[config.mk]
export PLATFORM = asap7
export DESIGN_NAME = div_sequencer
export DESIGN_NICKNAME = d
export VERILOG_FILES = /design/src/rtl/div_sequencer.sv
export SDC_FILE = /design/constraint.sdc
export NUM_CORES = 1
export LEC_CHECK = 0
export ABC_AREA = 1
export BUFFER_PORTS_ARGS = -buffer_cell BUFx3_ASAP7_75t_R
export CAP_MARGIN = 5
export CORE_ASPECT_RATIO = 0.6
export CORE_MARGIN = 0.5
export CORE_UTILIZATION = 60
export CORNER = TC
export DETAILED_ROUTE_END_ITERATION = 10
export PLACE_DENSITY = 0.83
export REMOVE_ABC_BUFFERS = 1
export SETUP_SLACK_MARGIN = 50.0
export SYNTH_ARGS = -nofsm -noshare
export SYNTH_HDL_FRONTEND = slang
export SYNTH_SLANG_ARGS = --single-unit
export TNS_END_PERCENT = 1
[constraint.sdc]
# times in ps, capacitances in fF
create_clock -name clk -period 670 [get_ports clk]
set_clock_uncertainty 15 [all_clocks]
set_input_delay 100.5 -clock clk [delete_from_list [all_inputs] [get_ports clk]]
set_output_delay 100.5 -clock clk [all_outputs]
set_load 10 [all_outputs]
[src/rtl/div_sequencer.sv]
// div_sequencer: multi-cycle restoring divider controller, one quotient bit per clock.
// Optional signed support is enabled by defining DIV_SIGNED_EN.
module div_sequencer #(
  parameter int WIDTH = 32,
  parameter int CNT_W = 6
) (
  input  logic             clk,
  input  logic             rst,
  input  logic             start,
  input  logic             is_signed,
  input  logic [WIDTH-1:0] dividend,
  input  logic [WIDTH-1:0] divisor,
  input  logic             flush,
  output logic             busy,
  output logic             stall,
  output logic             done,
  output logic             write_quotient,
  output logic             write_remainder,
  output logic             div_by_zero,
  output logic [WIDTH-1:0] quotient,
  output logic [WIDTH-1:0] remainder
);
  typedef enum logic [1:0] {IDLE, RUN, FIN} state_t;
  state_t state, state_nx;
  logic [WIDTH-1:0] q, r, d, a_mag, b_mag, q_fix, r_fix;
  logic [CNT_W-1:0] cnt;
  logic [WIDTH:0] shifted, trial;
  logic dz;
  assign shifted = {r, q[WIDTH-1]};
  assign trial = shifted - {1'b0, d};
  assign busy = state != IDLE;
  assign stall = (start & (state == IDLE)) | busy;
  assign write_quotient = done;
  assign write_remainder = done;
`ifdef DIV_SIGNED_EN
  logic neg_q, neg_r, sa, sb;
  assign sa = is_signed & dividend[WIDTH-1];
  assign sb = is_signed & divisor[WIDTH-1];
  assign a_mag = sa ? -dividend : dividend;
  assign b_mag = sb ? -divisor : divisor;
  assign q_fix = neg_q ? -q : q;
  assign r_fix = neg_r ? -r : r;
  always_ff @(posedge clk or posedge rst)
    if (rst) begin
      neg_q <= 1'b0;
      neg_r <= 1'b0;
    end else if (!flush && state == IDLE && start) begin
      neg_q <= sa ^ sb;
      neg_r <= sa;
    end
`else
  logic unused_signed;
  assign unused_signed = is_signed;
  assign a_mag = dividend;
  assign b_mag = divisor;
  assign q_fix = q;
  assign r_fix = r;
`endif
  always_ff @(posedge clk or posedge rst)
    if (rst) state <= IDLE;
    else state <= state_nx;
  always_comb begin
    state_nx = state;
    if (flush) state_nx = IDLE;
    else if (state == IDLE) state_nx = start ? ((divisor == '0) ? FIN : RUN) : IDLE;
    else if (state == RUN) state_nx = (cnt == CNT_W'(1)) ? FIN : RUN;
    else state_nx = IDLE;
  end
  // On divide-by-zero q holds the raw dividend so it can be returned as the remainder.
  always_ff @(posedge clk or posedge rst)
    if (rst) begin
      q <= '0;
      r <= '0;
      d <= '0;
      cnt <= '0;
      dz <= 1'b0;
      done <= 1'b0;
      div_by_zero <= 1'b0;
      quotient <= '0;
      remainder <= '0;
    end else begin
      done <= 1'b0;
      div_by_zero <= 1'b0;
      if (!flush) begin
        if (state == IDLE && start) begin
          q <= (divisor == '0) ? dividend : a_mag;
          d <= b_mag;
          r <= '0;
          cnt <= CNT_W'(WIDTH);
          dz <= divisor == '0;
        end else if (state == RUN) begin
          r <= trial[WIDTH] ? shifted[WIDTH-1:0] : trial[WIDTH-1:0];
          q <= {q[WIDTH-2:0], ~trial[WIDTH]};
          cnt <= cnt - CNT_W'(1);
        end else if (state == FIN) begin
          quotient <= dz ? '1 : q_fix;
          remainder <= dz ? q : r_fix;
          done <= 1'b1;
          div_by_zero <= dz;
        end
      end
    end
endmodule

[After elaboration in Yosys (flattened, before gate mapping)]
Cells that the tools add are included.
Storage, ports and cells
  register bits after elaboration: 171
  input port bits: 69
  output and inout port bits: 70
  word-level logic and storage cells: 52
Cells by class
  add/sub/neg operators: 2
  equal/unequal tests: 3
  multiplexer cells: 23
  bitwise operators: 6
  reductions and logical operators: 8
Operators by type and width (count)
  2-to-1 mux 32 bit: 7
  subtractor 33 x 32 -> 33 bit: 1
  logical NOT 32 bit: 1
  2-to-1 mux 2 bit: 6
  2-to-1 mux 6 bit: 2
  2-to-1 mux 1 bit: 8
  equality test 6 x 1 -> 1 bit (second input constant): 1
  subtractor 6 x 1 -> 6 bit (second input constant): 1
  NOT 1 bit: 4
  AND reduction 2 bit: 2
  AND reduction 4 bit: 1
  nonzero test 2 bit: 2
  equality test 2 x 1 -> 1 bit (second input constant): 1
  equality test 2 bit (second input constant): 1
  logical NOT 2 bit: 1
  AND 1 bit: 1
  logical AND 1 bit: 1
  bitwise OR 1 bit: 1

[Logic depth before layout (Yosys ltp)]
Gate-level depths: netlist of run 1.
  depth in word-level cells: 5
  gate-level depth with buffers: 14
  mapped depth without buffers: 14

[Least setup slack after synthesis of run 1]
OpenSTA, ideal clock, no wires.
  kind: register to register
  start: register r[0]
  end: register r[1]
  setup time: 23.7 ps
  data arrival time: 362.5 ps
  data required time: 631.3 ps
  setup slack: 268.8 ps
  cell stages (with the launch flop): 14
  path buffers: 1
  period minus slack after synthesis: 401.2 ps
  path through: DFFASRHQNx1 INVx1 FAx1 INVx1 OAI21x1 AOI21x1 NAND2x1 AOI21x1 OAI21x1 NAND3x1 NAND2x2 BUFx12f AND2x4 OAI21x1
Between the ends
  longest elaborated chain between the ends: 4
RTL lines
  start, declared: RTL line 25  | logic [WIDTH-1:0] q, r, d, a_mag, b_mag, q_fix, r_fix;
  start signal, assigned: RTL line 92  | r <= trial[WIDTH] ? shifted[WIDTH-1:0] : trial[WIDTH-1:0];
  subtractor 33 x 32 -> 33 bit: RTL line 30  | assign trial = shifted - {1'b0, d};
  2-to-1 mux 32 bit *: RTL line 92
  2-to-1 mux 32 bit *: RTL line 91  | end else if (state == RUN) begin
  2-to-1 mux 32 bit *: RTL line 85  | if (state == IDLE && start) begin
Mark *: on every way between the ends. The rest lies on a longest branch, timed or not. The select of a mux whose other input is x is not followed.
A chain may end at the register's enable or synchronous reset.

[Final worst setup path of run 1]
  start: register q[31]
  end: register r[13]
Between the ends
  longest elaborated chain between the ends: 4
RTL lines
  start, declared: RTL line 25
  start signal, assigned: RTL line 86  | q <= (divisor == '0) ? dividend : a_mag;
  start signal, assigned: RTL line 93  | q <= {q[WIDTH-2:0], ~trial[WIDTH]};
  subtractor 33 x 32 -> 33 bit: RTL line 30
  2-to-1 mux 32 bit: RTL line 92
  2-to-1 mux 32 bit: RTL line 91
  2-to-1 mux 32 bit: RTL line 85
No other way between the ends. The select of a mux whose other input is x is not followed.

==> impl_metrics.json, run 1 <==
{
  "r2r_start": "q[31]$_DFFE_PP0P_",
  "grt_first_pass_wirelength_um": 5730,
  "finalSetupViolCount": 0,
  "post_cts_resized": 0,
  "yosysSeqAreaShare": 0.373,
  "drtIter0Drc": 279,
  "post_drt_via_cell_ratio": 7.28,
  "count_of_state_elements_after_synthesis": 171,
  "avgSynthCellArea_um2": 0.130,
  "synth_cells": 1333,
  "hold_viol_final": 0,
  "crit_path_max_fanout": 31,
  "setup.worst_path.class": "flip-flop to flip-flop",
  "post-route-worst-setup-slack_ps": 165,
  "final.period_utilization": 0.754,
  "normalized_max_slew_margin": 0.223,
  "fin_nets": 1677,
  "cts-buffers-inserted": 17,
  "port-buffer-count": 137,
  "yosysWarningCount": 1,
  "h_tree_level_count": 4,
  "cts.path.max_buffers": 2,
  "first_global_vias": 11400,
  "core-area_um2": 284,
  "synth_async_sr_flop_share": 1.00,
  "leak_nw": 165,
  "dpl-instance-area_um2": 192,
  "chipWidth_um": 23.0,
  "via_count": 12500,
  "drc_errors": 0,
  "critical_path_buf_inv_count": 2,
  "drt-pass1-iter-count": 4,
  "cap_viol_max_count": 0,
  "timing.critical_path.slowest_cell_delay_ps": 84,
  "critical_path.cell_chain": "NAND2x1, FAx1, INVx1, OAI21x1, AOI21x1, NAND2x1, AOI21x1, OAI21x1, NAND3x1, NAND2x2, BUFx6f, AND2x4, OAI21x1",
  "largest_net_degree_at_the_start_of_global_routing": 99,
  "layout-area-overhead-vs-synth_pct": 14.8,
  "layout-drive-gt1-share": 0.214,
  "wirelength_um": 3650,
  "rsz_0062_raised_after_global_routing": "no",
  "run_status": "completed",
  "cts.reportedPaths.clkPinSlew_ps": 14,
  "wl_per_cell_um": 2.13,
  "placementRows": 48,
  "top_level_ports": 139,
  "synth_comb_area_leader": "compound AO/OA/AOI/OAI gates",
  "worst_path_dominant_cell_family": "simple AND/OR/NAND/NOR gates",
  "worstMarginPinSlew_ps": 249,
  "synthAdderAreaFrac": 0.00117,
  "worst_ir_drop_vdd_uv": 4880,
  "yosys_most_used_dff": "DFFASRHQNx1_ASAP7_75t_R",
  "cp-start-kind": "flip-flop",
  "finish.instance_area_um2": 199,
  "placed_cells_incl_taps": 1684,
  "slowest_library_cell_on_the_worst_path": "DFFASRHQNx1_ASAP7_75t_R",
  "design.die.area_um2": 326,
  "utilization": 0.702,
  "initial_core_util": 0.611,
  "cts_hold_repair.buffers": 0,
  "worst_setup_path_startpoint": "q[31]$_DFFE_PP0P_",
  "layout.cells.most_common": "INVx1_ASAP7_75t_R",
  "timing.hold.worst.class": "input pin to flip-flop",
  "slew_violations": 0,
  "m2Wirelength_um": 1380,
  "ant_nets": 0,
  "root_buffer": "BUFx8_ASAP7_75t_R",
  "powerDensity_nw_per_um2": 6660,
  "clock_tree_from_tritoncts": "built",
  "die_height_um": 14.2,
  "clock_sinks": 171,
  "timing.hold.worst.start": "divisor[25]",
  "grt_usage": 0.140,
  "cpMostUsedCell": "OAI21x1_ASAP7_75t_R",
  "totalPowerFinal_mw": 1.33,
  "period_needed_ps": 505,
  "detailedPlacementHpwl_um": 2690,
  "post_synth_and_or_nand_nor_area_fraction": 0.233,
  "synth-compound-area-share": 0.254,
  "dpl_worst_slack_ps": 166,
  "antennaDiodeCount": 0,
  "fin_cells": 1716,
  "dr_wl_m3_um": 1700,
  "maxClockFrequency_mhz": 1980,
  "grt_overflow_total": 0,
  "finalWeightedCongestion": 0.622,
  "crit_path_end_kind": "flip-flop",
  "synth_xor_area_frac": 0.0573,
  "worst_ep_arrival_time_ps": 547,
  "dr_wl_m4_um": 481,
  "post_cts_setup_buffer_count": 0,
  "synthesis.area_um2": 174,
  "mostFrequentLayoutCells": "191 x INVx1_ASAP7_75t_R, 171 x DFFASRHQNx1_ASAP7_75t_R, 171 x TIEHIx1_ASAP7_75t_R",
  "synthDistinctLibCells": 31,
  "clock_latency_ps": 85,
  "required_ps": 712
}
[worst paths after layout]
kind                                           end  slack, ps  cells after the start
setup / recovery                 r[13]$_DFFE_PP0P_        165                     13
hold / removal                   d[25]$_DFFE_PP0P_         21                      2
setup reg to reg                 r[13]$_DFFE_PP0P_        165                     13
hold reg to reg            quotient[3]$_DFFE_PP0P_         42                      1
max in group asynchronous           dz$_DFFE_PP0P_        443                      3
min in group asynchronous           done$_DFF_PP0_         40                      2
[metrics by stage]
stage               hold slack, ps  setup TNS (ps)
global route                  17.4               0
detailed placement            43.0               0
finish                        20.6               0
CTS                           22.4               0
global placement              42.8               0
floorplan                     41.0          -35206
[state kept, by name, summed over array words and instances (netlist names)]
register     cells
remainder       32
dz               1
r               32
d               32
q               32
quotient        32
div_by_zero      1
done             1
cnt              6
state            2
[layer usage]
layer | GRT usage | part of all wire
M2 | 0.356 | 0.38
M5 | 0.0246 | 0.024
M4 | 0.0420 | 0.13
M3 | 0.264 | 0.47
M7 | 0 | 0
M6 | 0 | 0
[Yosys cell counts (all sizes together) (12+ instances only)]
master       n  share of area
OA211       32          0.021
AND2        35          0.024
XOR2        34          0.031
AND3        51          0.026
OA21        12         0.0070
AOI21      130          0.087
XNOR2       28          0.026
AO21        94          0.047
OAI21      131          0.088
NAND2      165          0.087
INV        199          0.051
NOR2       162          0.083
DFFASRHQN  171           0.37
BUF         63          0.030
[cells by family after synthesis]
group / count (synthesis)
flip-flops: 171
buffers and inverters: 262
other: 1
AND/OR/NAND/NOR: 433
AO/OA/AOI/OAI: 403
XOR/XNOR: 62
adder cells (fa/ha/maj): 1
[cell type report]
| cell class | count | area (µm²) |
|---|---|---|
| tap | 96 | 2.80 |
| fill | 1439 | 84.7 |
| sequential | 171 | 64.8 |
| clock buffer | 22 | 6.04 |
| clock inverter | 10 | 1.39 |
| inverter | 199 | 8.88 |
| timing repair buffer | 148 | 13.2 |
| tie | 171 | 7.48 |
| multi-input combinational | 899 | 94.8 |
[where the power goes]
group	leakage (nW)	total, mW	switching (mW)	internal, mW
logic	124	0.540	0.338	0.201
clock network	10.6	0.334	0.137	0.197
registers	29.9	0.455	0.0885	0.366
total	165	1.33	0.563	0.765
No activity file was read; power rests on OpenSTA's default activity.
==> inputs of run 2 (changes only) <==
Settings changed: ABC_AREA 1 to 0, CORE_UTILIZATION 60 to 54, PLACE_DENSITY 0.83 to 0.79.
Clock period 670 ps to 430 ps, I/O delays scaled along.
==> run 2 against run 1 <==
Effect of this change:
- the run now ends with setup timing unresolved
- count of clock-buffer cells in the layout increased by 3
- first-iteration DRC count increased by 35%
- largest cell class unchanged
- clock power up 58%
- maximum frequency rose by 14%
- non-clock buffer count rose by 140
==> impl_metrics.json, run 2 <==
{
  "setup.worst_path.class": "flip-flop to flip-flop",
  "worstMarginPinSlew_ps": 237,
  "mostFrequentLayoutCells": "241 x BUFx3_ASAP7_75t_R, 171 x DFFASRHQNx1_ASAP7_75t_R, 171 x TIEHIx1_ASAP7_75t_R",
  "root_buffer": "BUFx8_ASAP7_75t_R",
  "grt_usage": 0.136,
  "final.period_utilization": 1.03,
  "hold_viol_final": 0,
  "yosysSeqAreaShare": 0.421,
  "layout-area-overhead-vs-synth_pct": 25.0,
  "slew_violations": 0,
  "required_ps": 471,
  "drtIter0Drc": 377,
  "placementRows": 48,
  "finalWeightedCongestion": 0.599,
  "yosysWarningCount": 1,
  "timing.hold.worst.class": "input pin to flip-flop",
  "cts-buffers-inserted": 17,
  "layout-drive-gt1-share": 0.413,
  "via_count": 12000,
  "grt_overflow_total": 0,
  "drt-pass1-iter-count": 4,
  "utilization": 0.683,
  "wl_per_cell_um": 2.20,
  "synthDistinctLibCells": 43,
  "drc_errors": 0,
  "normalized_max_slew_margin": 0.259,
  "ant_nets": 0,
  "wirelength_um": 3510,
  "h_tree_level_count": 4,
  "grt_first_pass_wirelength_um": 5530,
  "design.die.area_um2": 321,
  "post_drt_via_cell_ratio": 7.53,
  "post_synth_main_area_contributors": "DFFASRHQNx1_ASAP7_75t_R 42%, NAND2x1_ASAP7_75t_R 5.8%, OA211x2_ASAP7_75t_R 5.7%",
  "clock_tree_from_tritoncts": "built",
  "detailedPlacementHpwl_um": 2540,
  "largest_net_degree_at_the_start_of_global_routing": 80,
  "synth_async_sr_flop_share": 1.00,
  "nFillCells": 1427,
  "fin_nets": 1560,
  "maxClockFrequency_mhz": 2260,
  "top_level_ports": 139,
  "most_common_library_cells_after_synthesis": "171 x DFFASRHQNx1_ASAP7_75t_R, 119 x INVx1_ASAP7_75t_R, 103 x NAND2x1_ASAP7_75t_R",
  "first_global_vias": 10700,
  "synthesis.area_um2": 154,
  "cts.path.max_buffers": 2,
  "die_height_um": 14.1,
  "chipWidth_um": 22.8,
  "cp-start-kind": "flip-flop",
  "port-buffer-count": 137,
  "worst_ep_arrival_time_ps": 483,
  "crit_path_end_kind": "flip-flop",
  "multi_input_comb_area_um2": 79.1,
  "synth_cells": 1078,
  "powerDensity_nw_per_um2": 8160,
  "post-route-worst-setup-slack_ps": -12.3,
  "avgSynthCellArea_um2": 0.143,
  "layout.cells.most_common": "BUFx3_ASAP7_75t_R",
  "netlist.area_leader.share": 0.421,
  "core-area_um2": 282,
  "layout.area.seq_um2": 64.8,
  "run_status": "finished, violations left",
  "cts.reportedPaths.clkPinSlew_ps": 14,
  "clock_sinks": 171,
  "initial_core_util": 0.546,
  "finalSetupViolCount": 19,
  "post-synth-top-count-cell": "DFFASRHQNx1_ASAP7_75t_R",
  "worst_ir_drop_vdd_uv": 5120,
  "totalPowerFinal_mw": 1.57,
  "rsz_0062_raised_after_global_routing": "yes",
  "crit_path_max_fanout": 3,
  "count_of_state_elements_after_synthesis": 171,
  "violations_in_the_final_reports": "setup timing",
  "clock_latency_ps": 86,
  "timing.reg2reg.setup_slack_ps": -12,
  "antennaDiodeCount": 0,
  "leak_nw": 174,
  "yosys_most_used_dff": "DFFASRHQNx1_ASAP7_75t_R",
  "cap_viol_max_count": 0,
  "yosysTopAreaCell": "DFFASRHQNx1_ASAP7_75t_R",
  "period_needed_ps": 442
}
-- run 2: worst max-delay path, stage by stage (launching register included) --
cell and delay [ps]:
DFFASRHQNx1_ASAP7_75t_R 67, XNOR2x2_ASAP7_75t_R 36, AND2x2_ASAP7_75t_R 22, AND4x1_ASAP7_75t_R 34
AND4x1_ASAP7_75t_R 36, AND3x1_ASAP7_75t_R 27, AO221x1_ASAP7_75t_R 29, BUFx3_ASAP7_75t_R 20
XNOR2x2_ASAP7_75t_R 39, OR4x1_ASAP7_75t_R 36, XNOR2x2_ASAP7_75t_R 30, AO22x1_ASAP7_75t_R 21
-- run 2: final cells by class --
class	count	share of cell area
flip-flops and latches	171	0.337
tie cells	171	0.0388
inverters	120	0.0277
clock inverters	7	0.00432
clock buffers	25	0.0341
well taps	96	0.0145
repair buffers	288	0.133
multi-input cells	721	0.411
-- run 2: per-layer routing --
layer,track usage,wire length (µm),share of wire
M2,0.355,1360,0.39
M6,0,0,0
M4,0.0485,528,0.15
M3,0.244,1560,0.44
M7,0,0,0
M5,0.0251,68,0.019
-- run 2: path summary, 6_finish.rpt --
check | from | to | cells past startpoint
max | r[24]$_DFFE_PP0P_ | r[25]$_DFFE_PP0P_ | 11
min reg2reg | quotient[28]$_DFFE_PP0P_ | quotient[28]$_DFFE_PP0P_ | 1
max reg2reg | r[24]$_DFFE_PP0P_ | r[25]$_DFFE_PP0P_ | 11
min in group asynchronous | rst | quotient[12]$_DFFE_PP0P_ | 3
max in group asynchronous | rst | q[26]$_DFFE_PP0P_ | 4
min | dividend[29] | q[29]$_DFFE_PP0P_ | 4
-- run 2: metrics by stage --
stage | worst slack, ps | cells | instance area, µm² | TNS (ps) | hold WS [ps]
floorplan | -535 | 1183 | 156 | -77092 | 41.1
global placement | -13.9 | 1532 | 182 | -108 | 42.9
detailed placement | -17.4 | 1532 | 182 | -172 | 43.0
CTS | -16.2 | 1598 | 192 | -188 | 2.53
global route | -21.9 | 1599 | 193 | -306 | 2.08
finish | -12.3 | 1599 | 193 | -90.0 | 5.12
-- run 2: cells by family (layout without fill, tap and decap cells) --
family | Yosys count | count (layout) | share of synthesized area
AO/OA/AOI/OAI | 350 | 350 | 0.254
AND/OR/NAND/NOR | 281 | 281 | 0.166
buffers and inverters | 185 | 440 | 0.0669
flip-flops | 171 | 171 | 0.421
XOR/XNOR | 72 | 72 | 0.0757
adder cells (fa/ha/maj) | 18 | 18 | 0.0158
other | 1 | 171 | 0.000284
-- run 2: timing repair --
action,4_1_cts,5_1_grt
hold buffers,33,0
resized for setup,13,0
setup buffers,1,1
hold endpoints to repair,67,0
pin swaps,9,5
setup endpoints to repair,33,33
-- run 2: power by group --
| group | leakage, nW | switching [mW] | internal [mW] | total (mW) |
|---|---|---|---|---|
| combinational | 134 | 0.241 | 0.233 | 0.474 |
| sequential | 29.5 | 0.0915 | 0.478 | 0.570 |
| clock | 10.9 | 0.203 | 0.325 | 0.528 |
| total | 174 | 0.535 | 1.04 | 1.57 |
==> inputs of run 3 (changes only) <==
Settings changed: ABC_AREA 0 to 1, CORE_UTILIZATION 54 to 55, PLACE_DENSITY 0.79 to 0.8, RECOVER_POWER set to 50.
==> run 3 against run 2 <==
Effect of this change:
- the flow now finishes without violations
- first-iteration DRC count shrank 16%
- register-to-register slack improved by 39 ps
- hold slack worse by 3.1 ps
- critical path type unchanged
- critical endpoint is now q[11]$_DFFE_PP0P_
- largest cell class unchanged
==> impl_metrics.json, run 3 (synthesis results as in run 1) <==
{
  "run_status": "completed",
  "first_global_vias": 11800,
  "placementRows": 50,
  "cpMostUsedCell": "NAND2x1_ASAP7_75t_R",
  "worstMarginPinSlew_ps": 244,
  "totalPowerFinal_mw": 2.11,
  "worst_ep_arrival_time_ps": 447,
  "required_ps": 473,
  "clock_latency_ps": 82,
  "wl_per_cell_um": 2.12,
  "slowest_library_cell_on_the_worst_path": "DFFASRHQNx1_ASAP7_75t_R",
  "layout-area-overhead-vs-synth_pct": 19.4,
  "wirelength_um": 3830,
  "worst_ir_drop_vdd_uv": 3330,
  "clock_power_share": 0.244,
  "die_height_um": 14.8,
  "grt_overflow_total": 0,
  "slew_violations": 0,
  "via_count": 13100,
  "drtIter0Drc": 316,
  "cp-start-kind": "flip-flop",
  "chipWidth_um": 23.9,
  "grt_first_pass_wirelength_um": 6010,
  "period_needed_ps": 404,
  "final.period_utilization": 0.938,
  "root_buffer": "BUFx8_ASAP7_75t_R",
  "timing.hold.worst.class": "input pin to async pin",
  "core-area_um2": 309,
  "power_frac_comb": 0.423,
  "antennaDiodeCount": 0,
  "grt_usage": 0.134,
  "crit_path_end_kind": "flip-flop",
  "h_tree_level_count": 4,
  "drt-pass1-iter-count": 4,
  "finalWeightedCongestion": 0.616,
  "normalized_max_slew_margin": 0.238,
  "finalSetupViolCount": 0,
  "clock_tree_from_tritoncts": "built",
  "cts-buffers-inserted": 17,
  "port-buffer-count": 137,
  "initial_core_util": 0.562,
  "timing.setup.tns_ps": 0,
  "setup.worst_path.class": "flip-flop to flip-flop",
  "p_sw_uw": 891,
  "drc_errors": 0,
  "seq_power_share": 0.334,
  "detailedPlacementHpwl_um": 2810,
  "hold_viol_final": 0,
  "cts.path.max_buffers": 2,
  "worst_path_dominant_cell_family": "simple AND/OR/NAND/NOR gates",
  "fin_nets": 1766,
  "powerDensity_nw_per_um2": 10200,
  "critical_path_buf_inv_count": 2,
  "largest_net_degree_at_the_start_of_global_routing": 81,
  "critical_path.cell_chain": "NAND2x1, NOR2x1, NAND2x1, BUFx2, NAND2x1, BUFx6f, NOR2x1, AO21x1",
  "clock_sinks": 171,
  "design.die.area_um2": 354,
  "layout.cells.most_common": "INVx1_ASAP7_75t_R",
  "switching_share": 0.423,
  "maxClockFrequency_mhz": 2480,
  "top_level_ports": 139,
  "crit_path_max_fanout": 48,
  "layout-drive-gt1-share": 0.256,
  "ant_nets": 0,
  "leak_nw": 178,
  "cts.reportedPaths.clkPinSlew_ps": 15,
  "p_int_mw": 1.21,
  "cap_viol_max_count": 0,
  "post_drt_via_cell_ratio": 7.24,
  "mostFrequentLayoutCells": "189 x INVx1_ASAP7_75t_R, 179 x BUFx3_ASAP7_75t_R, 171 x DFFASRHQNx1_ASAP7_75t_R, 171 x TIEHIx1_ASAP7_75t_R, 157 x NOR2x1_ASAP7_75t_R",
  "timing.critical_path.slowest_cell_delay_ps": 67,
  "rsz_0062_raised_after_global_routing": "yes"
}
[run 3: worst paths after layout]
check / end / from / slack [ps] / cells after the start
worst max-delay path: q[11]$_DFFE_PP0P_ / state[0]$_DFF_PP0_ / 26 / 8
worst min-delay path: div_by_zero$_DFF_PP0_ / rst / 2 / 3
worst max register to register: q[11]$_DFFE_PP0P_ / state[0]$_DFF_PP0_ / 26 / 8
worst min register to register: quotient[16]$_DFFE_PP0P_ / quotient[16]$_DFFE_PP0P_ / 42 / 1
max in group asynchronous: q[16]$_DFFE_PP0P_ / rst / 203 / 4
min in group clk: d[2]$_DFFE_PP0P_ / divisor[2] / 4 / 3
[run 3: per-layer routing]
layer / wire, µm / up-vias / global-route usage
M1: - / 4819 / -
M2: 1510 / 7233 / 0.350
M3: 1750 / 925 / 0.248
M4: 485 / 110 / 0.0402
M5: 75 / 0 / 0.0231
M6: 0 / 0 / 0
M7: 0 / - / 0
[run 3: layout make-up]
cell class / instances / area, µm²
tie: 171 / 7.48
clock buffer: 21 / 5.83
sequential: 171 / 64.8
multi-input combinational: 901 / 95.3
clock inverter: 10 / 1.46
inverter: 199 / 8.91
fill: 1612 / 102
timing repair buffer: 235 / 20.7
tap: 100 / 2.92
[run 3: worst register-to-register path, delay by kind of cell (launching register included)]
family | cells | stage delay (ps)
DFF | 1 | 67
AOI/OAI and AO/OA | 1 | 23
buffers and inverters | 2 | 84
and+or+nand+nor | 5 | 193
[run 3: power groups by stage]
| stage | clock [mW] | sequential, mW | combinational (mW) |
|---|---|---|---|
| 6_report | 0.513 | 0.703 | 0.890 |
| 5_1_grt | 0.533 | 0.711 | 0.923 |
| 4_1_cts | 0.516 | 0.702 | 0.880 |
| 3_5_place_dp | 0 | 0.710 | 0.858 |
| 3_3_place_gp | 0 | 0.709 | 0.849 |
| 2_1_floorplan | 0 | 0.698 | 0.696 |
[run 3: repair_timing]
action / CTS / global route
cloned: 3 / 2
endpoints found under the setup margin: 33 / 43
pin swaps: 10 / 8
setup buffers: 19 / 9
resized for setup: 6 / 5
endpoints found under the hold margin: 28 / 6
hold buffers: 27 / 3
[run 3: metrics by stage]
stage / cells / util / cell area (µm²) / hold WS, ps / setup WS [ps]
2_1_floorplan: 1440 / - / 176 / 41.0 / -814
3_3_place_gp: 1714 / 0.631 / 195 / 42.8 / 12.2
3_5_place_dp: 1714 / 0.631 / 195 / 43.2 / 2.86
4_1_cts: 1794 / 0.668 / 207 / 0.174 / 37.1
5_1_grt: 1808 / 0.671 / 207 / 0.0441 / 23.1
6_report: 1808 / 0.671 / 207 / 1.98 / 26.5
